The PDK used here is IHP SG13G2 with a modified .lib file: the timing, capacitance and power values were changed, while the .lef, .gds and wire RC files are unchanged. All results below are for the modified .lib, and differ from what the original PDK gives.

### config.mk
export PLATFORM = ihp-sg13g2
export DESIGN_NAME = fir_sym_mac
export DESIGN_NICKNAME = d
export VERILOG_FILES = /design/src/rtl/fir_pkg.sv /design/src/rtl/fir_preadd.sv /design/src/rtl/fir_sym_mac.sv
export SDC_FILE = /design/constraint.sdc
export NUM_CORES = 1
export LEC_CHECK = 0
export BUFFER_PORTS_ARGS = -buffer_cell sg13g2_buf_2
export CAP_MARGIN = 40
export CORE_MARGIN = 20
export CORE_UTILIZATION = 55
export DETAILED_ROUTE_END_ITERATION = 10
export LIB_FILES = /design/modified/sg13g2_stdcell_typ_1p20V_25C.lib
export PLACE_DENSITY = 0.85
export SLEW_MARGIN = 20
export SYNTH_ARGS = -nofsm -noshare
export SYNTH_HDL_FRONTEND = slang
export SYNTH_SLANG_ARGS = --single-unit
### constraint.sdc
create_clock -name clk -period 3.4 [get_ports clk]
set_input_delay 0.51 -clock clk [delete_from_list [all_inputs] [get_ports clk]]
set_output_delay 0.51 -clock clk [all_outputs]
set_load 0.02 [all_outputs]
### src/rtl/fir_pkg.sv
`default_nettype none
// ============================================================================
// Module      : fir_pkg
// Description : Shared widths and FSM state encoding for the symmetric FIR
//               multiply-accumulate stage.
// Revision    : 1.0 - initial release
// ============================================================================
package fir_pkg;

    // Tap sample, coefficient and result widths
    localparam int DATA_W = 4;
    localparam int COEF_W = 4;
    localparam int OUT_W  = 11;

    // Clamp width applied to the final sum when FIR_SAT_EN is defined
    localparam int SAT_W  = 8;

    // Pre-added pair width (one extra bit absorbs the pair sum)
    localparam int PRE_W  = DATA_W + 1;

    // Full-precision product width of one coefficient times one pre-add
    localparam int PROD_W = PRE_W + COEF_W;

    // Controller states
    typedef enum logic [1:0] {
        IDLE = 2'd0,
        MAC  = 2'd1,
        HOLD = 2'd2
    } state_t;

endpackage : fir_pkg
`default_nettype wire

### src/rtl/fir_preadd.sv
`default_nettype none
// ============================================================================
// Module      : fir_preadd
// Description : Combinational symmetric pre-adder. Folds the five tap samples
//               into two pair sums and a sign-extended centre tap.
// Revision    : 1.0 - initial release
// ============================================================================
module fir_preadd
    import fir_pkg::*;
(
    input  logic signed [DATA_W-1:0] x0,
    input  logic signed [DATA_W-1:0] x1,
    input  logic signed [DATA_W-1:0] x2,
    input  logic signed [DATA_W-1:0] x3,
    input  logic signed [DATA_W-1:0] x4,
    output logic signed [PRE_W-1:0]  p0,
    output logic signed [PRE_W-1:0]  p1,
    output logic signed [PRE_W-1:0]  p2
);

    // Explicitly sign-extended copies so the pair sums cannot wrap
    logic signed [PRE_W-1:0] w_x0_ext;
    logic signed [PRE_W-1:0] w_x1_ext;
    logic signed [PRE_W-1:0] w_x2_ext;
    logic signed [PRE_W-1:0] w_x3_ext;
    logic signed [PRE_W-1:0] w_x4_ext;

    assign w_x0_ext = {x0[DATA_W-1], x0};
    assign w_x1_ext = {x1[DATA_W-1], x1};
    assign w_x2_ext = {x2[DATA_W-1], x2};
    assign w_x3_ext = {x3[DATA_W-1], x3};
    assign w_x4_ext = {x4[DATA_W-1], x4};

    // Outer pair, inner pair and centre tap
    assign p0 = w_x0_ext + w_x4_ext;
    assign p1 = w_x1_ext + w_x3_ext;
    assign p2 = w_x2_ext;

endmodule : fir_preadd
`default_nettype wire

### src/rtl/fir_sym_mac.sv
`default_nettype none
// ============================================================================
// Module      : fir_sym_mac
// Description : Symmetric 5-tap FIR arithmetic stage. Computes
//               y = c0*(x0+x4) + c1*(x1+x3) + c2*x2 with a single multiplier
//               time-shared over three cycles, valid/ready on both sides.
//               Optional macro FIR_SAT_EN clamps the result to SAT_W bits.
// Revision    : 1.0 - initial release
// ============================================================================
module fir_sym_mac
    import fir_pkg::*;
(
    input  logic                     clk,
    input  logic                     rst,
    input  logic                     in_valid,
    output logic                     in_ready,
    input  logic signed [DATA_W-1:0] x0,
    input  logic signed [DATA_W-1:0] x1,
    input  logic signed [DATA_W-1:0] x2,
    input  logic signed [DATA_W-1:0] x3,
    input  logic signed [DATA_W-1:0] x4,
    input  logic signed [COEF_W-1:0] c0,
    input  logic signed [COEF_W-1:0] c1,
    input  logic signed [COEF_W-1:0] c2,
    output logic                     out_valid,
    input  logic                     out_ready,
    output logic signed [OUT_W-1:0]  y
);

    // ------------------------------------------------------------------
    // State
    // ------------------------------------------------------------------
    state_t                  r_state;
    logic [1:0]              r_idx;
    logic signed [PRE_W-1:0] r_p0;
    logic signed [PRE_W-1:0] r_p1;
    logic signed [PRE_W-1:0] r_p2;
    logic signed [COEF_W-1:0] r_c0;
    logic signed [COEF_W-1:0] r_c1;
    logic signed [COEF_W-1:0] r_c2;
    logic signed [OUT_W-1:0] r_acc;
    logic signed [OUT_W-1:0] r_y;
    logic                    r_out_valid;

    // ------------------------------------------------------------------
    // Combinational datapath
    // ------------------------------------------------------------------
    logic signed [PRE_W-1:0]  w_p0;
    logic signed [PRE_W-1:0]  w_p1;
    logic signed [PRE_W-1:0]  w_p2;
    logic signed [PRE_W-1:0]  w_pre;
    logic signed [COEF_W-1:0] w_coef;
    logic signed [PROD_W-1:0] w_prod;
    logic signed [OUT_W-1:0]  w_prod_ext;
    logic signed [OUT_W-1:0]  w_acc_base;
    logic signed [OUT_W-1:0]  w_sum;
    logic signed [OUT_W-1:0]  w_final;
    logic                     w_accept;

    fir_preadd u_preadd (
        .x0 (x0),
        .x1 (x1),
        .x2 (x2),
        .x3 (x3),
        .x4 (x4),
        .p0 (w_p0),
        .p1 (w_p1),
        .p2 (w_p2)
    );

    // A new vector may enter from IDLE, or from HOLD in the same cycle the
    // pending result is taken, which gives back-to-back operation.
    assign in_ready  = (r_state == IDLE) || ((r_state == HOLD) && out_ready);
    assign w_accept  = in_valid && in_ready;
    assign out_valid = r_out_valid;
    assign y         = r_y;

    // Select the coefficient / pre-add pair for the current MAC step
    always_comb begin
        w_pre  = '0;
        w_coef = '0;
        case (r_idx)
            2'd0: begin
                w_pre  = r_p0;
                w_coef = r_c0;
            end
            2'd1: begin
                w_pre  = r_p1;
                w_coef = r_c1;
            end
            2'd2: begin
                w_pre  = r_p2;
                w_coef = r_c2;
            end
            default: begin
                w_pre  = '0;
                w_coef = '0;
            end
        endcase
    end

    // Single shared signed multiplier; the first step restarts the sum
    assign w_prod     = w_coef * w_pre;
    assign w_prod_ext = {{(OUT_W-PROD_W){w_prod[PROD_W-1]}}, w_prod};
    assign w_acc_base = (r_idx == 2'd0) ? '0 : r_acc;
    assign w_sum      = w_acc_base + w_prod_ext;

`ifdef FIR_SAT_EN
    localparam logic signed [OUT_W-1:0] SAT_MAX = OUT_W'((1 <<< (SAT_W-1)) - 1);
    localparam logic signed [OUT_W-1:0] SAT_MIN = OUT_W'(-(1 <<< (SAT_W-1)));

    // Clamp the completed sum into the narrower signed range
    always_comb begin
        w_final = w_sum;
        if (w_sum > SAT_MAX) begin
            w_final = SAT_MAX;
        end else if (w_sum < SAT_MIN) begin
            w_final = SAT_MIN;
        end
    end
`else
    assign w_final = w_sum;
`endif

    // Controller, operand capture, accumulator and output register
    always_ff @(posedge clk) begin
        if (rst) begin
            r_state     <= IDLE;
            r_idx       <= 2'd0;
            r_p0        <= '0;
            r_p1        <= '0;
            r_p2        <= '0;
            r_c0        <= '0;
            r_c1        <= '0;
            r_c2        <= '0;
            r_acc       <= '0;
            r_y         <= '0;
            r_out_valid <= 1'b0;
        end else begin
            case (r_state)
                IDLE: begin
                    if (w_accept) begin
                        r_p0    <= w_p0;
                        r_p1    <= w_p1;
                        r_p2    <= w_p2;
                        r_c0    <= c0;
                        r_c1    <= c1;
                        r_c2    <= c2;
                        r_idx   <= 2'd0;
                        r_state <= MAC;
                    end
                end

                MAC: begin
                    r_acc <= w_sum;
                    if (r_idx == 2'd2) begin
                        r_y         <= w_final;
                        r_out_valid <= 1'b1;
                        r_idx       <= 2'd0;
                        r_state     <= HOLD;
                    end else begin
                        r_idx <= r_idx + 2'd1;
                    end
                end

                HOLD: begin
                    if (out_ready) begin
                        r_out_valid <= 1'b0;
                        if (w_accept) begin
                            r_p0    <= w_p0;
                            r_p1    <= w_p1;
                            r_p2    <= w_p2;
                            r_c0    <= c0;
                            r_c1    <= c1;
                            r_c2    <= c2;
                            r_idx   <= 2'd0;
                            r_state <= MAC;
                        end else begin
                            r_state <= IDLE;
                        end
                    end
                end

                default: begin
                    r_state     <= IDLE;
                    r_idx       <= 2'd0;
                    r_out_valid <= 1'b0;
                end
            endcase
        end
    end

endmodule : fir_sym_mac
`default_nettype wire

### ihp-sg13g2_excerpts/config.mk
# Excerpt of ihp-sg13g2/config.mk
# A value set with ?= is a default, which the design's own settings replace.
export DONT_USE_CELLS += \
sg13g2_lgcp_1 \
sg13g2_sighold \
sg13g2_slgcp_1 \
sg13g2_dfrbp_2
export MIN_ROUTING_LAYER    ?= Metal2
export MAX_ROUTING_LAYER    ?= Metal5
### ihp-sg13g2_excerpts/tech.lef
# Excerpt of ihp-sg13g2/lef/sg13g2_tech.lef
LAYER Metal1
  TYPE ROUTING ;
  DIRECTION HORIZONTAL ;
  PITCH 0.42 ;
  WIDTH 0.16 ;
END Metal1
LAYER Metal2
  TYPE ROUTING ;
  DIRECTION VERTICAL ;
  PITCH 0.48 ;
  WIDTH 0.20 ;
END Metal2
LAYER Metal3
  TYPE ROUTING ;
  DIRECTION HORIZONTAL ;
  PITCH 0.42 ;
  WIDTH 0.20 ;
END Metal3
LAYER Metal4
  TYPE ROUTING ;
  DIRECTION VERTICAL ;
  PITCH 0.48 ;
  WIDTH 0.20 ;
END Metal4
LAYER Metal5
  TYPE ROUTING ;
  DIRECTION HORIZONTAL ;
  PITCH 0.42 ;
  WIDTH 0.20 ;
END Metal5
# Excerpt of ihp-sg13g2/lef/sg13g2_stdcell.lef
SITE CoreSite
  CLASS CORE ;
  SIZE 0.48 BY 3.78 ;
END CoreSite
### ihp-sg13g2_excerpts/setRC.tcl
# Excerpt of ihp-sg13g2/setRC.tcl
# Resistance in kohm and capacitance in pF, per um of wire. Final timing uses extracted values instead.
set_layer_rc -layer Metal2 -resistance 2.53519E-03 -capacitance 1.69121E-04
set_layer_rc -layer Metal3 -resistance 1.54329E-03 -capacitance 1.82832E-04
set_layer_rc -layer Metal4 -resistance 6.31424E-04 -capacitance 1.66454E-04
set_layer_rc -layer Metal5 -resistance 6.84051E-04 -capacitance 8.57431E-05
set_wire_rc -signal -resistance 2.07259E-03 -capacitance 1.73072E-04
set_wire_rc -clock -resistance 2.48603E-03 -capacitance 1.44812E-04
### ihp-sg13g2_excerpts/modified/cells.lib
/* modified .lib: these are not the original PDK's values */
/* An excerpt, not the whole library; the values are the modified ones that the flow read. Cells:
   for some kinds of gate, the type with the most total area after synthesis of run 1. Some cells of
   the worst setup path after synthesis of run 1 are included. Delay tables are given for some arcs
   of that path, cut to the rows and columns near its slews and loads. Of an arc's conditions, only
   those that set its delay on the path are kept. Further tables are examples, with their first few
   index points only. Other cells, attributes and tables are omitted. */
/* /design/modified/sg13g2_stdcell_typ_1p20V_25C.lib (modified) */
library (sg13g2_stdcell_typ_1p20V_25C) {
  delay_model : table_lookup;
  capacitive_load_unit (1,pf);
  leakage_power_unit : "1pW";
  time_unit : "1ns";
  voltage_unit : "1V";
  nom_voltage : 1.2;
  power_lut_template (POWER_7x7ds1) {
    variable_1 : input_transition_time;
    variable_2 : total_output_net_capacitance;
  }
  lu_table_template (TIMING_DELAY_7x7ds1) {
    variable_1 : input_net_transition;
    variable_2 : total_output_net_capacitance;
  }
  power_lut_template (passive_POWER_7x1ds1) {
    variable_1 : input_transition_time;
  }
  cell (sg13g2_a21oi_1) {
    area : 9.072;
    cell_leakage_power : 103.029;
    pin (Y) {
      direction : "output";
      function : "!((A1*A2)+B1)";
      internal_power () {
        related_pin : "B1";
        rise_power (POWER_7x7ds1) {
          index_1 ("0.0186, 0.0966");
          index_2 ("0.001, 0.0234, 0.039");
          values ( \
            "0.00220478, 0.00264468, 0.0026041", \
            "0.00214634, 0.00240001, 0.00244723" \
          );
        }
      }
    }
    pin (A1) {
      direction : "input";
      capacitance : 0.00385782;
      rise_capacitance : 0.00382198;
      fall_capacitance : 0.00389366;
    }
    pin (A2) {
      direction : "input";
      capacitance : 0.00390335;
      rise_capacitance : 0.00396265;
      fall_capacitance : 0.00384404;
    }
    pin (B1) {
      direction : "input";
      capacitance : 0.00368421;
      rise_capacitance : 0.00377446;
      fall_capacitance : 0.00359397;
    }
  }
  cell (sg13g2_a22oi_1) {
    area : 10.8486;
    pin (Y) {
      direction : "output";
      function : "!((A1*A2)+(B1*B2))";
      timing () {
        related_pin : "B1";
        timing_sense : negative_unate;
        timing_type : combinational;
        when : "(A1 * !A2)";
        cell_rise (TIMING_DELAY_7x7ds1) {
          index_1 ("0.0186, 0.0966, 0.174");
          index_2 ("0.001, 0.0234, 0.039");
          values ( \
            "0.0667043, 0.221463, 0.326999", \
            "0.102485, 0.263516, 0.369377", \
            "0.12689, 0.303772, 0.410487" \
          );
        }
      }
    }
    pin (A1) {
      direction : "input";
      capacitance : 0.00397262;
      rise_capacitance : 0.00394313;
      fall_capacitance : 0.00400211;
    }
    pin (A2) {
      direction : "input";
      capacitance : 0.00396248;
      rise_capacitance : 0.00402824;
      fall_capacitance : 0.00389674;
    }
    pin (B1) {
      direction : "input";
      capacitance : 0.00388847;
      rise_capacitance : 0.00406406;
      fall_capacitance : 0.0037129;
    }
    pin (B2) {
      direction : "input";
      capacitance : 0.0038597;
      rise_capacitance : 0.00394085;
      fall_capacitance : 0.00377856;
    }
  }
  cell (sg13g2_and2_1) {
    area : 9.072;
    cell_leakage_power : 118.345;
    pin (X) {
      direction : "output";
      function : "(A*B)";
      timing () {
        related_pin : "A";
        timing_sense : positive_unate;
        timing_type : combinational;
        cell_rise (TIMING_DELAY_7x7ds1) {
          index_1 ("0.0186, 0.0966, 0.174");
          index_2 ("0.001, 0.0234, 0.039");
          values ( \
            "0.0510491, 0.104013, 0.137664", \
            "0.0758351, 0.129549, 0.163141", \
            "0.0921005, 0.14645, 0.180217" \
          );
        }
      }
    }
    pin (A) {
      direction : "input";
      capacitance : 0.00256799;
      rise_capacitance : 0.00256981;
      fall_capacitance : 0.00256615;
    }
    pin (B) {
      direction : "input";
      capacitance : 0.00256148;
      rise_capacitance : 0.00261539;
      fall_capacitance : 0.00250757;
    }
  }
  cell (sg13g2_buf_1) {
    area : 7.2576;
    cell_leakage_power : 99.2853;
    pin (X) {
      direction : "output";
      function : "A";
    }
    pin (A) {
      direction : "input";
      capacitance : 0.00271607;
      rise_capacitance : 0.00275128;
      fall_capacitance : 0.00268086;
    }
  }
  cell (sg13g2_buf_16) {
    area : 45.36;
    pin (X) {
      direction : "output";
      function : "A";
      timing () {
        related_pin : "A";
        timing_sense : positive_unate;
        timing_type : combinational;
        cell_rise (TIMING_DELAY_7x7ds1) {
          index_1 ("0.0966, 0.174");
          index_2 ("0.001, 0.3744");
          values ( \
            "0.0692714, 0.124894", \
            "0.0873392, 0.144454" \
          );
        }
      }
    }
    pin (A) {
      direction : "input";
      capacitance : 0.0204599;
      rise_capacitance : 0.020803;
      fall_capacitance : 0.0201168;
    }
  }
  cell (sg13g2_dfrbpq_1) {
    area : 48.9888;
    cell_leakage_power : 316.52;
    pin (Q) {
      direction : "output";
      function : "IQ";
      timing () {
        related_pin : "CLK";
        timing_sense : non_unate;
        timing_type : rising_edge;
        cell_rise (TIMING_DELAY_7x7ds1) {
          index_1 ("0.0186, 0.0966, 0.174");
          index_2 ("0.0234, 0.039");
          values ( \
            "0.141796, 0.169518", \
            "0.166209, 0.194006", \
            "0.18256, 0.210349" \
          );
        }
      }
    }
    pin (CLK) {
      direction : "input";
      capacitance : 0.00254811;
      rise_capacitance : 0.0027318;
      fall_capacitance : 0.00233379;
      internal_power () {
        rise_power (passive_POWER_7x1ds1) {
          index_1 ("0.0186, 0.0966, 0.174");
          values ( \
            "0.0184482, 0.017803, 0.0178471" \
          );
        }
      }
    }
    pin (D) {
      direction : "input";
      capacitance : 0.00130605;
      rise_capacitance : 0.00129677;
      fall_capacitance : 0.00131534;
    }
    pin (RESET_B) {
      direction : "input";
      capacitance : 0.00467973;
      rise_capacitance : 0.00468886;
      fall_capacitance : 0.00467211;
    }
    ff (IQ,IQN) {
      clear : "RESET_B'";
      clocked_on : "CLK";
      next_state : "D";
    }
  }
  cell (sg13g2_inv_1) {
    area : 5.4432;
    cell_leakage_power : 71.1936;
    pin (Y) {
      direction : "output";
      function : "!(A)";
      timing () {
        related_pin : "A";
        timing_sense : negative_unate;
        timing_type : combinational;
        cell_rise (TIMING_DELAY_7x7ds1) {
          index_1 ("0.0186, 0.0966");
          index_2 ("0.001, 0.0234");
          values ( \
            "0.0141896, 0.0585789", \
            "0.027485, 0.0878915" \
          );
        }
      }
    }
    pin (A) {
      direction : "input";
      capacitance : 0.00286745;
      rise_capacitance : 0.0029192;
      fall_capacitance : 0.00281571;
    }
  }
  cell (sg13g2_mux2_1) {
    area : 18.144;
    cell_leakage_power : 226.632;
    pin (X) {
      direction : "output";
      function : "(!S*A0)+(S*A1)";
      timing () {
        related_pin : "S";
        timing_sense : negative_unate;
        timing_type : combinational;
        when : "(A0 * !A1)";
        cell_fall (TIMING_DELAY_7x7ds1) {
          index_1 ("0.0186, 0.0966");
          index_2 ("0.001, 0.0234, 0.039");
          values ( \
            "0.158012, 0.23334, 0.274525", \
            "0.196071, 0.271317, 0.31264" \
          );
        }
      }
    }
    pin (A0) {
      direction : "input";
      capacitance : 0.00325324;
      rise_capacitance : 0.00330292;
      fall_capacitance : 0.00320355;
    }
    pin (A1) {
      direction : "input";
      capacitance : 0.00337499;
      rise_capacitance : 0.00342447;
      fall_capacitance : 0.00332551;
    }
    pin (S) {
      direction : "input";
      capacitance : 0.00590886;
      rise_capacitance : 0.00596301;
      fall_capacitance : 0.00585472;
    }
  }
  cell (sg13g2_nand2_1) {
    area : 7.2576;
    cell_leakage_power : 52.8096;
    pin (Y) {
      direction : "output";
      function : "!(A*B)";
      internal_power () {
        related_pin : "B";
        rise_power (POWER_7x7ds1) {
          index_1 ("0.0186, 0.0966, 0.174");
          index_2 ("0.001, 0.0234");
          values ( \
            "0.00299231, 0.00321864", \
            "0.0027583, 0.00300982", \
            "0.00293676, 0.00291522" \
          );
        }
      }
    }
    pin (A) {
      direction : "input";
      capacitance : 0.00363627;
      rise_capacitance : 0.00368883;
      fall_capacitance : 0.00358372;
    }
    pin (B) {
      direction : "input";
      capacitance : 0.00375243;
      rise_capacitance : 0.003901;
      fall_capacitance : 0.00360385;
    }
  }
  cell (sg13g2_nand3_1) {
    area : 9.072;
    pin (Y) {
      direction : "output";
      function : "!(A*B*C)";
      timing () {
        related_pin : "C";
        timing_sense : negative_unate;
        timing_type : combinational;
        cell_rise (TIMING_DELAY_7x7ds1) {
          index_1 ("0.0966, 0.174, 0.3294");
          index_2 ("0.001, 0.0234, 0.039");
          values ( \
            "0.0697816, 0.157739, 0.207971", \
            "0.0895861, 0.197974, 0.253127", \
            "0.116001, 0.261702, 0.329707" \
          );
        }
      }
    }
    pin (A) {
      direction : "input";
      capacitance : 0.00362851;
      rise_capacitance : 0.00367383;
      fall_capacitance : 0.00358319;
    }
    pin (B) {
      direction : "input";
      capacitance : 0.00379196;
      rise_capacitance : 0.00392479;
      fall_capacitance : 0.00365913;
    }
    pin (C) {
      direction : "input";
      capacitance : 0.00375375;
      rise_capacitance : 0.00390632;
      fall_capacitance : 0.00360119;
    }
  }
  cell (sg13g2_nor2_1) {
    area : 7.2576;
    cell_leakage_power : 69.6557;
    pin (Y) {
      direction : "output";
      function : "!(A+B)";
      timing () {
        related_pin : "A";
        timing_sense : negative_unate;
        timing_type : combinational;
        cell_rise (TIMING_DELAY_7x7ds1) {
          index_1 ("0.0186, 0.0966, 0.174");
          index_2 ("0.001, 0.0234");
          values ( \
            "0.0360752, 0.148709", \
            "0.0564251, 0.175474", \
            "0.0674825, 0.198829" \
          );
        }
      }
    }
    pin (A) {
      direction : "input";
      capacitance : 0.00294946;
      rise_capacitance : 0.00292181;
      fall_capacitance : 0.0029771;
    }
    pin (B) {
      direction : "input";
      capacitance : 0.00283149;
      rise_capacitance : 0.00290299;
      fall_capacitance : 0.00275998;
    }
  }
  cell (sg13g2_o21ai_1) {
    area : 9.072;
    cell_leakage_power : 113.976;
    pin (Y) {
      direction : "output";
      function : "!((A1+A2)*B1)";
      timing () {
        related_pin : "A1";
        timing_sense : negative_unate;
        timing_type : combinational;
        cell_rise (TIMING_DELAY_7x7ds1) {
          index_1 ("0.0186, 0.0966");
          index_2 ("0.001, 0.0234");
          values ( \
            "0.0561469, 0.187847", \
            "0.0800926, 0.215067" \
          );
        }
      }
    }
    pin (A1) {
      direction : "input";
      capacitance : 0.00401214;
      rise_capacitance : 0.00412237;
      fall_capacitance : 0.00390191;
    }
    pin (A2) {
      direction : "input";
      capacitance : 0.00397531;
      rise_capacitance : 0.00419777;
      fall_capacitance : 0.00375286;
    }
    pin (B1) {
      direction : "input";
      capacitance : 0.00381946;
      rise_capacitance : 0.00392655;
      fall_capacitance : 0.00371237;
    }
  }
  cell (sg13g2_or2_1) {
    area : 9.072;
    cell_leakage_power : 81.5754;
    pin (X) {
      direction : "output";
      function : "(A+B)";
      timing () {
        related_pin : "A";
        timing_sense : positive_unate;
        timing_type : combinational;
        cell_rise (TIMING_DELAY_7x7ds1) {
          index_1 ("0.0186, 0.0966");
          index_2 ("0.001, 0.0234, 0.039");
          values ( \
            "0.0411477, 0.0893089, 0.121015", \
            "0.0682772, 0.11682, 0.148565" \
          );
        }
      }
    }
    pin (A) {
      direction : "input";
      capacitance : 0.00271563;
      rise_capacitance : 0.00270523;
      fall_capacitance : 0.00272601;
    }
    pin (B) {
      direction : "input";
      capacitance : 0.00252683;
      rise_capacitance : 0.00258386;
      fall_capacitance : 0.0024698;
    }
  }
  cell (sg13g2_tiehi) {
    area : 7.2576;
    cell_leakage_power : 40.6463;
    pin (L_HI) {
      direction : "output";
      function : "1";
    }
  }
  cell (sg13g2_xnor2_1) {
    area : 14.5152;
    cell_leakage_power : 210.348;
    pin (Y) {
      direction : "output";
      function : "!(A^B)";
      timing () {
        related_pin : "A";
        timing_sense : positive_unate;
        timing_type : combinational;
        when : "B";
        cell_rise (TIMING_DELAY_7x7ds1) {
          index_1 ("0.0966, 0.174");
          index_2 ("0.001, 0.0234, 0.039");
          values ( \
            "0.0665024, 0.110639, 0.138461", \
            "0.0800672, 0.124915, 0.152844" \
          );
        }
      }
    }
    pin (A) {
      direction : "input";
      capacitance : 0.00730833;
      rise_capacitance : 0.00735147;
      fall_capacitance : 0.00726518;
    }
    pin (B) {
      direction : "input";
      capacitance : 0.0066148;
      rise_capacitance : 0.00664249;
      fall_capacitance : 0.00658711;
    }
  }
}
The following results are with the modified .lib, not the original.
======== Cells and area after synthesis of run 1, for the excerpt's cell types ========
cells by type
  cell type                      number  area of all instances (um^2)
  dfrbpq_1                       53      2596.4
  nand2_1                        103     747.5
  a21oi_1                        63      571.5
  xnor2_1                        39      566.1
  nor2_1                         71      515.3
  o21ai_1                        44      399.2
  buf_1                          38      275.8
  mux2_1                         15      272.2
  a22oi_1                        22      238.7
  nand3_1                        23      208.7
  and2_1                         11      99.8
  inv_1                          17      92.5
  or2_1                          6       54.4
  buf_16                         1       45.4
  tiehi                          1       7.3
  types not in the excerpt (18)  157     1845.2
  all cells                      664     8535.9

======== Worst setup path after synthesis of run 1, arc by arc ========
OpenSTA, ideal clock, no wires.
launch
  kind .................................... register -> register
  launch clock arrival .................... 0.0000 ns
arc by arc
  cell type  arc       edges         input slew (ns)  load (pF)  arc delay (ns)
  dfrbpq_1   CLK to Q  rise to rise  0.0000           0.0387     0.1631
  buf_16     A to X    rise to rise  0.1052           0.0488     0.0784
  mux2_1     S to X    rise to fall  0.0221           0.0069     0.1796
  a22oi_1    B1 to Y   fall to rise  0.0527           0.0183     0.2040
  nand4_1    B to Y    rise to fall  0.2241           0.0112     0.2459
  a21oi_2    A2 to Y   fall to rise  0.2002           0.0236     0.2051
  xnor2_1    A to Y    rise to rise  0.1601           0.0066     0.0889
  xnor2_1    B to Y    rise to rise  0.0622           0.0198     0.1139
  a21o_2     A1 to X   rise to rise  0.1261           0.0062     0.1677
  nand3_1    A to Y    rise to fall  0.0428           0.0075     0.1045
  a21oi_2    A1 to Y   fall to rise  0.1035           0.0256     0.1710
  a21oi_2    A1 to Y   rise to fall  0.1538           0.0110     0.1217
  a221oi_1   B2 to Y   fall to rise  0.0856           0.0157     0.3086
  nand4_1    B to Y    rise to fall  0.3078           0.0036     0.1854
  nand3_1    C to Y    fall to rise  0.1292           0.0013     0.0794
at the end point
  data arrival time ....................... 2.4175 ns
  required time ........................... 3.3190 ns
  slack ................................... 0.9015 ns

The following results are with the modified .lib, not the original.
==> results of run 1 <==
worst min-delay path by stage:
| stage | start | end | slack, ps | cells after the start |
|---|---|---|---|---|
| final | r_p0[0] | r_p0[0] | 220 | 2 |
| after floorplan | r_p0[0] | r_p0[0] | 200 | 2 |
| after global routing | r_p0[0] | r_p0[0] | 230 | 2 |
| after detailed placement | y[0] | y[0] | 210 | 2 |
| after global placement | y[0] | y[0] | 210 | 2 |
| after CTS | y[0] | y[0] | 220 | 2 |
registers in the layout (all words and copies together), names as in the netlist:
register   count
y             11
r_c2           4
out_valid      1
r_p2           4
r_c0           4
r_acc         11
r_state        2
r_p0           5
r_c1           4
r_idx          2
r_p1           5
per-stage QoR:
step                cells  instance area, um^2
floorplan             716                 8910
global placement      768                 9310
detailed placement    768                 9310
CTS                   780                 9460
global route          784                 9500
finish                784                 9500
worst register-to-register path, stage by stage (launching register included):
cell and delay (ps):
dfrbpq_1 170, buf_1 160, mux2_1 240, a22oi_1 270, a221oi_1 210, a221oi_1 360, a21oi_1 170, nor4_1 180
nand3b_1 160, a22oi_1 260, nand2_1 180, and2_1 80, a221oi_1 160, buf_2 110, nand4_1 150, nand3_1 110
layer usage:
layer / GRT usage, % / routed length, um
Metal5: 0 / 0
Metal4: 0.476 / 1110
Metal3: 13.2 / 7380
Metal2: 22.3 / 8960
kinds of logic after synthesis:
group,count (synthesis)
AND/OR/NAND/NOR,306
flip-flops,53
AO/OA/AOI/OAI,165
XOR/XNOR,57
multiplexers,15
other,1
buffers and inverters,67
synth_stat cells, drive strengths merged:
master	number
nand2	103
nor2	71
a21oi	68
dfrbpq	53
buf	50
o21ai	44
xnor2	39
nor3	29
nand3	23
a22oi	22
a221oi	18
xor2	18
inv	17
mux2	15
a21o	13
nor2b	13
and2	11
nand3b	11
nand4	10
nand2b	8
nor4	7
and3	6
or2	6
and4	4
or4	3
or3	1
tiehi	1
final cells by class:
cell class	count	area, um^2	area share [%]
Sequential cell	53	2600	27.3
Timing Repair Buffer	106	862	9.08
Tie cell	53	385	4.05
Clock buffer	12	152	1.60
Inverter	17	92.5	0.974
Multi-Input combinational cell	543	5410	57.0
power groups by stage:
stage / clock (W) / sequential [W] / combinational (W)
floorplan: 0 / 0.00150 / 0.000308
global placement: 0 / 0.00151 / 0.000374
detailed placement: 0 / 0.00152 / 0.000386
CTS: 0.000292 / 0.00150 / 0.000389
global route: 0.000312 / 0.00150 / 0.000432
finish: 0.000285 / 0.00150 / 0.000399
what timing repair did:
action,CTS,global route
endpoints found under the hold margin,0,0
hold buffers,0,0
setup endpoints to repair,0,4
setup buffers,0,4
==> flow_metrics.env, run 1 <==
export IMPL_status="finished, final reports clean"
export IMPL_drt_iter0_drc=292
export IMPL_clk_latency_ps=170
export IMPL_fmax_mhz=328
export IMPL_grt_overflow=0
export IMPL_globalplace_congestion=0.563
export IMPL_clockRootBuffer="buf_4"
export IMPL_port_buffers=48
export IMPL_nets=819
export IMPL_yosys_top_cells_area="dfrbpq_1 30%, nand2_1 8.8%, a21oi_1 6.7%"
export IMPL_synth_top_area_share_pct=30.4
export IMPL_first_global_vias=4755
export IMPL_worst_path_max_fanout=8
export IMPL_diodes=0
export IMPL_htreeDepth=3
export IMPL_rows=32
export IMPL_clock_path_buffers=2
export IMPL_synth_avg_cell_area_um2=12.9
export IMPL_startpoint="r_idx[0]"
export IMPL_crit_path_end="y[9]"
export IMPL_setup_worst_path_end_class="flop"
export IMPL_rr_endpoint="y[9]"
export IMPL_path_buf_inv=2
export IMPL_switchingPower_w=0.000389
export IMPL_clock_skew_ps=2.88
export IMPL_holdWs_ps=220
export IMPL_grt_pass1_wl_mm=28.4
export IMPL_rrSetupSlack_ps=350
export IMPL_dp_hpwl_mm=14.2
export IMPL_drt_wl_total_mm=17.4
export IMPL_setup_violations=0
export IMPL_maxCapViolCount=0
export IMPL_drtAntennaViolNets=0
export IMPL_core_mm2=0.0150
export IMPL_period_needed_ps=3050
export IMPL_cp_required_ps=3480
export IMPL_cp_start_kind="flop"
export IMPL_slew_headroom_pct=82.6
export IMPL_via_per_inst=6.34
export IMPL_final_cell_mix="103 x nand2_1, 71 x nor2_1, 63 x a21oi_1"
export IMPL_synthDistinctLibCells=33
export IMPL_p_comb_share_pct=18.3
export IMPL_clk_pin_slew_ps=40
export IMPL_cpMaxStageDelayCell="a221oi_1"
export IMPL_finish_utilization_pct=63.2
export IMPL_die_y_um=165
export IMPL_switching_share_pct=17.8
export IMPL_cts_num_sinks=53
export IMPL_r2r_start="r_idx[0]"
export IMPL_internal_power_w=0.00180
export IMPL_layout_setup_ws_ps=347
export IMPL_cts_resized=0
export IMPL_drc=0
export IMPL_grt_use_total_pct=8.72
export IMPL_pre_cts_slack_ps=236
export IMPL_fp_dieW_um=165
export IMPL_rsz0062_at_grt="false"
export IMPL_netlist_instances=664
export IMPL_crit_path_frequent_cell="a221oi_1"
export IMPL_path_cells="buf_1 -> mux2_1 -> a22oi_1 -> a221oi_1 -> a221oi_1 -> a21oi_1 -> nor4_1 -> nand3b_1 -> a22oi_1 -> nand2_1 -> and2_1 -> a221oi_1 -> buf_2 -> nand4_1 -> nand3_1"
export IMPL_powerDensity_mw_per_mm2=230
export IMPL_drtPass1Iterations=5
export IMPL_synth_comb_area_leader="simple AND/OR/NAND/NOR gates"
export IMPL_drive_gt1_share_pct=8.55
export IMPL_io_pins=49
export IMPL_ff2ff_path_depth=15
export IMPL_irDropWorstVdd_mv=3.01
export IMPL_taps=0
export IMPL_critPathKind="flop to flop"
export IMPL_num_vias=4972
export IMPL_layout_commonest_cell="nand2_1"
export IMPL_hold_viol=0
export IMPL_finalCritPeriodShare_pct=89.8
export IMPL_worst_slew_pin_slew_ps=435
export IMPL_numCtsBuffers=9
export IMPL_die_area_mm2=0.0271
export IMPL_synth_xor_area_share_pct=9.69
export IMPL_yosysWarnings=1
export IMPL_total_power_w=0.00219
export IMPL_max_stage_delay_ps=360
export IMPL_cp_depth=15
export IMPL_fill_cells=800
export IMPL_finalSetupTns_ps=0
export IMPL_routedWlPerCell_um=22.3
export IMPL_cts_tree="built"
export IMPL_p_clk_share_pct=13.0
export IMPL_grt_start_max_net_pins=9
export IMPL_p_leak_nw=283
export IMPL_arrival_ps=3140
export IMPL_ys_seq_elements=53
export IMPL_path_delay_family="compound AO/OA/AOI/OAI gates"
export IMPL_start_util_pct=56.8
export IMPL_synth_compound_area_share_pct=20.0
export IMPL_area_growth_pct=11.2
export IMPL_pwr_share_seq_pct=68.7
export IMPL_antenna_found_initial=0
export IMPL_holdCritPathClass="flop to flop"
export IMPL_synth_simple_area_share_pct=30.4
export IMPL_drv_fanout=0
export IMPL_synth_top_area_cell="dfrbpq_1"
export IMPL_synth_cell_area_mm2=0.00854
export IMPL_seq_area_frac_synth_pct=30.4
export IMPL_slew_viol_final=0
export IMPL_synthMuxAreaShare_pct=3.19
No activity file was read; power rests on OpenSTA's default activity.
==> inputs of run 2 (changes only) <==
Settings changed: PLACE_DENSITY 0.85 to 0.86, SYNTH_HIERARCHICAL from default to 1.
The following results are with the modified .lib, not the original.
==> run 2 against run 1 <==
Effect of this change: combinational power down 7.5%; non-clock buffer count down 11; synthesized cell count down 6.2%; worst setup slack worse by 95 ps; register-to-register slack worse by 90 ps; largest power group unchanged.
==> flow_metrics.env, run 2 <==
export IMPL_clock_skew_ps=4.48
export IMPL_yosysMostFrequentCell="nand2_1"
export IMPL_cp_required_ps=3490
export IMPL_routedWlPerCell_um=21.1
export IMPL_dp_hpwl_mm=12.7
export IMPL_slew_headroom_pct=81.5
export IMPL_grt_overflow=0
export IMPL_port_buffers=48
export IMPL_drtPass1Iterations=5
export IMPL_netlist_instances=623
export IMPL_hold_depth=2
export IMPL_final_cell_mix="117 x nand2_1, 67 x a21oi_1, 64 x nor2_1"
export IMPL_rsz0062_at_grt="false"
export IMPL_clk_pin_slew_ps=40
export IMPL_drt_wl_total_mm=15.4
export IMPL_p_comb_share_pct=16.9
export IMPL_hold_viol=0
export IMPL_clock_path_buffers=2
export IMPL_p_leak_nw=262
export IMPL_finalCritPeriodShare_pct=92.6
export IMPL_synth_top_area_share_pct=32.3
export IMPL_powerDensity_mw_per_mm2=241
export IMPL_yosys_top_cells_area="dfrbpq_1 32%, nand2_1 10%, xnor2_1 7.6%"
export IMPL_pre_cts_slack_ps=294
export IMPL_hold_end="y[5]"
export IMPL_numCtsBuffers=9
export IMPL_synthDistinctLibCells=36
export IMPL_synth_xor_area_share_pct=10.1
export IMPL_layout_setup_ws_ps=252
export IMPL_ys_seq_elements=54
export IMPL_arrival_ps=3240
export IMPL_num_vias=4464
export IMPL_irDropWorstVdd_mv=3.81
export IMPL_antenna_found_initial=0
export IMPL_wl_metal4_um=841
export IMPL_layout_commonest_cell="nand2_1"
export IMPL_globalplace_congestion=0.505
export IMPL_synth_simple_area_share_pct=28.4
export IMPL_fill_cells=773
export IMPL_diodes=0
export IMPL_core_mm2=0.0142
export IMPL_drive_gt1_share_pct=9.47
export IMPL_nets=765
export IMPL_total_power_w=0.00218
export IMPL_critPathKind="flop to flop"
export IMPL_synth_top_area_cell="dfrbpq_1"
export IMPL_synth_comb_area_leader="simple AND/OR/NAND/NOR gates"
export IMPL_setup_worst_path_end_class="flop"
export IMPL_grt_start_max_net_pins=9
export IMPL_drtAntennaViolNets=0
export IMPL_internal_power_w=0.00181
export IMPL_rr_endpoint="y[9]"
export IMPL_netlist_top_cells_count="117 x nand2_1, 67 x a21oi_1, 64 x nor2_1"
export IMPL_grt_pass1_wl_mm=25.6
export IMPL_drv_fanout=0
export IMPL_start_util_pct=57.5
export IMPL_rows=31
export IMPL_die_area_mm2=0.0262
export IMPL_rrSetupSlack_ps=250
export IMPL_seq_area_frac_synth_pct=32.3
export IMPL_io_pins=49
export IMPL_finalSetupTns_ps=0
export IMPL_fmax_mhz=318
export IMPL_cts_tree="built"
export IMPL_switchingPower_w=0.000369
export IMPL_cts_num_sinks=54
export IMPL_wl_metal3_mm=6.36
export IMPL_setup_violations=0
export IMPL_metal2Wirelength_mm=8.18
export IMPL_die_y_um=162
export IMPL_yosysWarnings=4
export IMPL_status="finished, final reports clean"
export IMPL_fin_cells=729
export IMPL_fp_dieW_um=162
export IMPL_taps=0
export IMPL_clk_latency_ps=170
export IMPL_slew_viol_final=0
export IMPL_dp_cells=714
export IMPL_synth_avg_cell_area_um2=13.1
export IMPL_pwr_share_seq_pct=70.0
export IMPL_holdWs_ps=222
export IMPL_synth_cell_area_mm2=0.00819
export IMPL_r2r_start="r_idx[1]"
export IMPL_drt_iter0_drc=235
export IMPL_htreeDepth=3
export IMPL_hp_start="y[5]"
export IMPL_grt_use_total_pct=8.08
export IMPL_worst_slew_pin_slew_ps=463
export IMPL_clockRootBuffer="buf_4"
export IMPL_p_clk_share_pct=13.1
export IMPL_maxCapViolCount=0
export IMPL_area_growth_pct=10.4
export IMPL_synth_compound_area_share_pct=18.1
export IMPL_ff2ff_path_depth=16
export IMPL_via_per_inst=6.12
export IMPL_synthMuxAreaShare_pct=4.65
export IMPL_ys_flop_type="dfrbpq_1"
export IMPL_drc=0
export IMPL_holdCritPathClass="flop to flop"
export IMPL_period_needed_ps=3150
export IMPL_worst_path_max_fanout=8
export IMPL_first_global_vias=4264
export IMPL_cts_resized=0
export IMPL_cp_start_kind="flop"
export IMPL_switching_share_pct=16.9
[run 2: worst max-delay path by stage]
stage          cells past startpoint     start  endpoint
2_1_floorplan                     15  r_idx[1]      y[9]
3_3_place_gp                      15  r_idx[1]      y[9]
3_5_place_dp                      15  r_idx[1]      y[9]
4_1_cts                           15  r_idx[1]      y[9]
5_1_grt                           16  r_idx[1]     y[10]
6_report                          16  r_idx[1]      y[9]
[run 2: kinds of logic after synthesis]
logic type | after synthesis
compound gates | 144
xor+xnor | 57
buf+inv | 65
flops | 54
mux | 21
other cells | 1
simple gates | 281
[run 2: cell type report]
class / count / area (um^2) / area share [%]
inverter: 12 / 65.3 / 0.723
tie: 54 / 392 / 4.34
multi-input combinational: 503 / 5010 / 55.5
sequential: 54 / 2650 / 29.3
clock buffer: 11 / 145 / 1.61
timing repair buffer: 95 / 778 / 8.61
[run 2: layer usage]
metal	track usage, %	vias to the layer above	share of wire (%)
Metal3	11.8	174	41
Metal2	21.8	1972	53
Metal1	-	2316	-
Metal4	0.0348	2	5.5
Metal5	0	-	0.0065
[run 2: through the flow]
step,util (%),cell area [um^2]
6_report,63.5,9040
5_1_grt,63.5,9040
4_1_cts,63.3,9010
3_5_place_dp,62.3,8860
3_3_place_gp,62.3,8860
2_1_floorplan,-,8570
[run 2: power by group through the flow]
stage	Sequential [W]	Clock, W	Combinational, W
5_1_grt	0.00153	0.000318	0.000404
6_report	0.00153	0.000286	0.000369
3_5_place_dp	0.00154	0	0.000360
2_1_floorplan	0.00153	0	0.000295
3_3_place_gp	0.00154	0	0.000348
4_1_cts	0.00152	0.000294	0.000361
[run 2: what timing repair did]
action                     in CTS  in global routing
setup buffers                   0                  4
hold buffers                    0                  0
setup endpoints to repair       0                  2
[run 2: critical path: stages, from the launching register on]
cell,delay [ps]
dfrbpq_1,160
buf_1,150
mux2_1,190
mux2_1,260
buf_1,140
a21o_1,150
nand3_1,110
a221oi_1,320
mux2_1,270
a221oi_1,320
nand3_1,280
nor2_1,90
nand3_1,180
a21oi_2,140
a21oi_2,110
mux2_1,180
o21ai_1,40
==> inputs of run 3 (changes only) <==
Settings changed: CTS_BUF_LIST from default to sg13g2_buf_8, MAX_ROUTING_LAYER from default to Metal4.
The following results are with the modified .lib, not the original.
==> run 3 against run 2 <==
Effect of this change: final area rose by 0.52%; via count decreased by 0.99%; cell count down 0.55%; first-iteration DRC count up 12%; global-route usage increased by 3.2 points; clock power grew 56%; sequential share of layout area down 0.15 points; sequential cell count is the same; clock-buffer cell count down 2; worst setup slack improved by 3.0 ps; critical path type unchanged; critical endpoint is now r_acc[9].
==> flow_metrics.env, run 3 (synthesis gave the netlist of run 2 again) <==
export IMPL_grt_use_total_pct=11.3
export IMPL_rsz0062_at_grt="false"
export IMPL_die_area_mm2=0.0262
export IMPL_io_pins=49
export IMPL_antenna_found_initial=0
export IMPL_final_cell_mix="117 x nand2_1, 67 x a21oi_1, 64 x nor2_1"
export IMPL_pwr_share_seq_pct=65.4
export IMPL_start_util_pct=57.5
export IMPL_num_vias=4420
export IMPL_worst_path_max_fanout=8
export IMPL_drc=0
export IMPL_clk_latency_ps=130
export IMPL_drtAntennaViolNets=0
export IMPL_p_comb_share_pct=15.7
export IMPL_cpMaxStageDelayCell="a221oi_1"
export IMPL_fmax_mhz=318
export IMPL_drtPass1Iterations=4
export IMPL_hold_viol=0
export IMPL_period_needed_ps=3140
export IMPL_rows=31
export IMPL_cts_num_sinks=54
export IMPL_slew_viol_final=0
export IMPL_total_power_w=0.00234
export IMPL_maxCapViolCount=0
export IMPL_drv_fanout=0
export IMPL_holdCritPathClass="flop to flop"
export IMPL_powerDensity_mw_per_mm2=258
export IMPL_fin_cells=725
export IMPL_critPathKind="flop to flop"
export IMPL_setup_worst_path_end_class="flop"
export IMPL_drt_wl_total_mm=15.4
export IMPL_htreeDepth=3
export IMPL_first_global_vias=4286
export IMPL_routedWlPerCell_um=21.3
export IMPL_clock_path_buffers=2
export IMPL_clk_pin_slew_ps=20
export IMPL_setup_violations=0
export IMPL_switchingPower_w=0.000391
export IMPL_taps=0
export IMPL_port_buffers=48
export IMPL_ctsHoldBuffers=0
export IMPL_grt_start_max_net_pins=9
export IMPL_switching_share_pct=16.7
export IMPL_clock_skew_ps=3.86
export IMPL_globalplace_congestion=0.624
export IMPL_dp_cells=714
export IMPL_diodes=0
export IMPL_finalCritPeriodShare_pct=92.5
export IMPL_clockRootBuffer="buf_8"
export IMPL_path_cells="buf_1 -> mux2_1 -> mux2_1 -> buf_1 -> a21o_1 -> nand3_1 -> a221oi_1 -> mux2_1 -> a221oi_1 -> nand3_1 -> nor2_1 -> nand3_1 -> a21oi_2 -> a21oi_2 -> nor4_1 -> or3_1"
export IMPL_core_mm2=0.0142
export IMPL_irDropWorstVdd_mv=3.84
export IMPL_die_y_um=162
export IMPL_layout_commonest_cell="nand2_1"
export IMPL_numCtsBuffers=9
export IMPL_cp_start_kind="flop"
export IMPL_cts_tree="built"
export IMPL_nets=761
export IMPL_worst_slew_pin_slew_ps=471
export IMPL_grt_pass1_wl_mm=25.7
export IMPL_finalSetupTns_ps=0
export IMPL_max_stage_delay_ps=320
export IMPL_status="finished, final reports clean"
export IMPL_fp_dieW_um=162
export IMPL_via_per_inst=6.10
export IMPL_drive_gt1_share_pct=9.38
export IMPL_p_leak_nw=265
export IMPL_p_clk_share_pct=19.0
export IMPL_slew_headroom_pct=81.2
export IMPL_grt_overflow=0
export IMPL_dp_hpwl_mm=12.7
export IMPL_cp_required_ps=3460
export IMPL_drt_iter0_drc=263
export IMPL_arrival_ps=3200
export IMPL_internal_power_w=0.00195
export IMPL_area_growth_pct=11.0
[run 3: metrics by stage]
stage / instance area (um^2) / util [%] / setup slack (ps) / hold slack [ps]
finish: 9090 / 63.9 / 255 / 219
global route: 9090 / 63.9 / 9.07 / 247
CTS: 9090 / 63.9 / 286 / 218
detailed placement: 8860 / 62.3 / 294 / 214
global placement: 8860 / 62.3 / 424 / 209
floorplan: 8570 / - / 785 / 201
[run 3: timing repair]
action,in CTS,in global routing
endpoints found under the hold margin,0,0
setup buffers,0,0
endpoints found under the setup margin,0,1
resized for setup,0,0
[run 3: cell type report]
cell class	instances	area [um^2]
clock inverter	2	10.9
timing repair buffer	91	748
tie	54	392
inverter	12	65.3
clock buffer	9	212
multi-input combinational	503	5010
sequential	54	2650
fill	756	5140
[run 3: power by group through the flow]
stage,Clock (W),Combinational (W),Sequential [W]
5_1_grt,0.000473,0.000401,0.00153
3_5_place_dp,0,0.000360,0.00154
4_1_cts,0.000452,0.000362,0.00153
6_report,0.000445,0.000366,0.00153
2_1_floorplan,0,0.000295,0.00153
3_3_place_gp,0,0.000348,0.00154
[run 3: worst max-delay path: cells and delay by family (launching register included)]
family	cells	cell delay, ps
AOI/OAI and AO/OA	5	1040
and+or+nand+nor	6	860
muxes	3	730
buffers and inverters	2	290
DFF	1	160
[run 3: path summary, 6_finish.rpt]
kind / depth (start not counted) / start / endpoint / slack [ps]
setup / recovery: 16 / r_idx[1] / r_acc[9] / 260
hold / removal: 2 / y[5] / y[5] / 220
setup reg to reg: 16 / r_idx[1] / r_acc[9] / 260
hold reg to reg: 2 / y[5] / y[5] / 220
[run 3: routing by layer]
| metal | vias up | GRT usage [%] | wire length, um |
|---|---|---|---|
| Metal1 | 2308 | - | - |
| Metal2 | 1962 | 22.0 | 8400 |
| Metal3 | 150 | 11.8 | 6370 |
| Metal4 | 0 | 0.0348 | 667 |
| Metal5 | - | - | 0 |
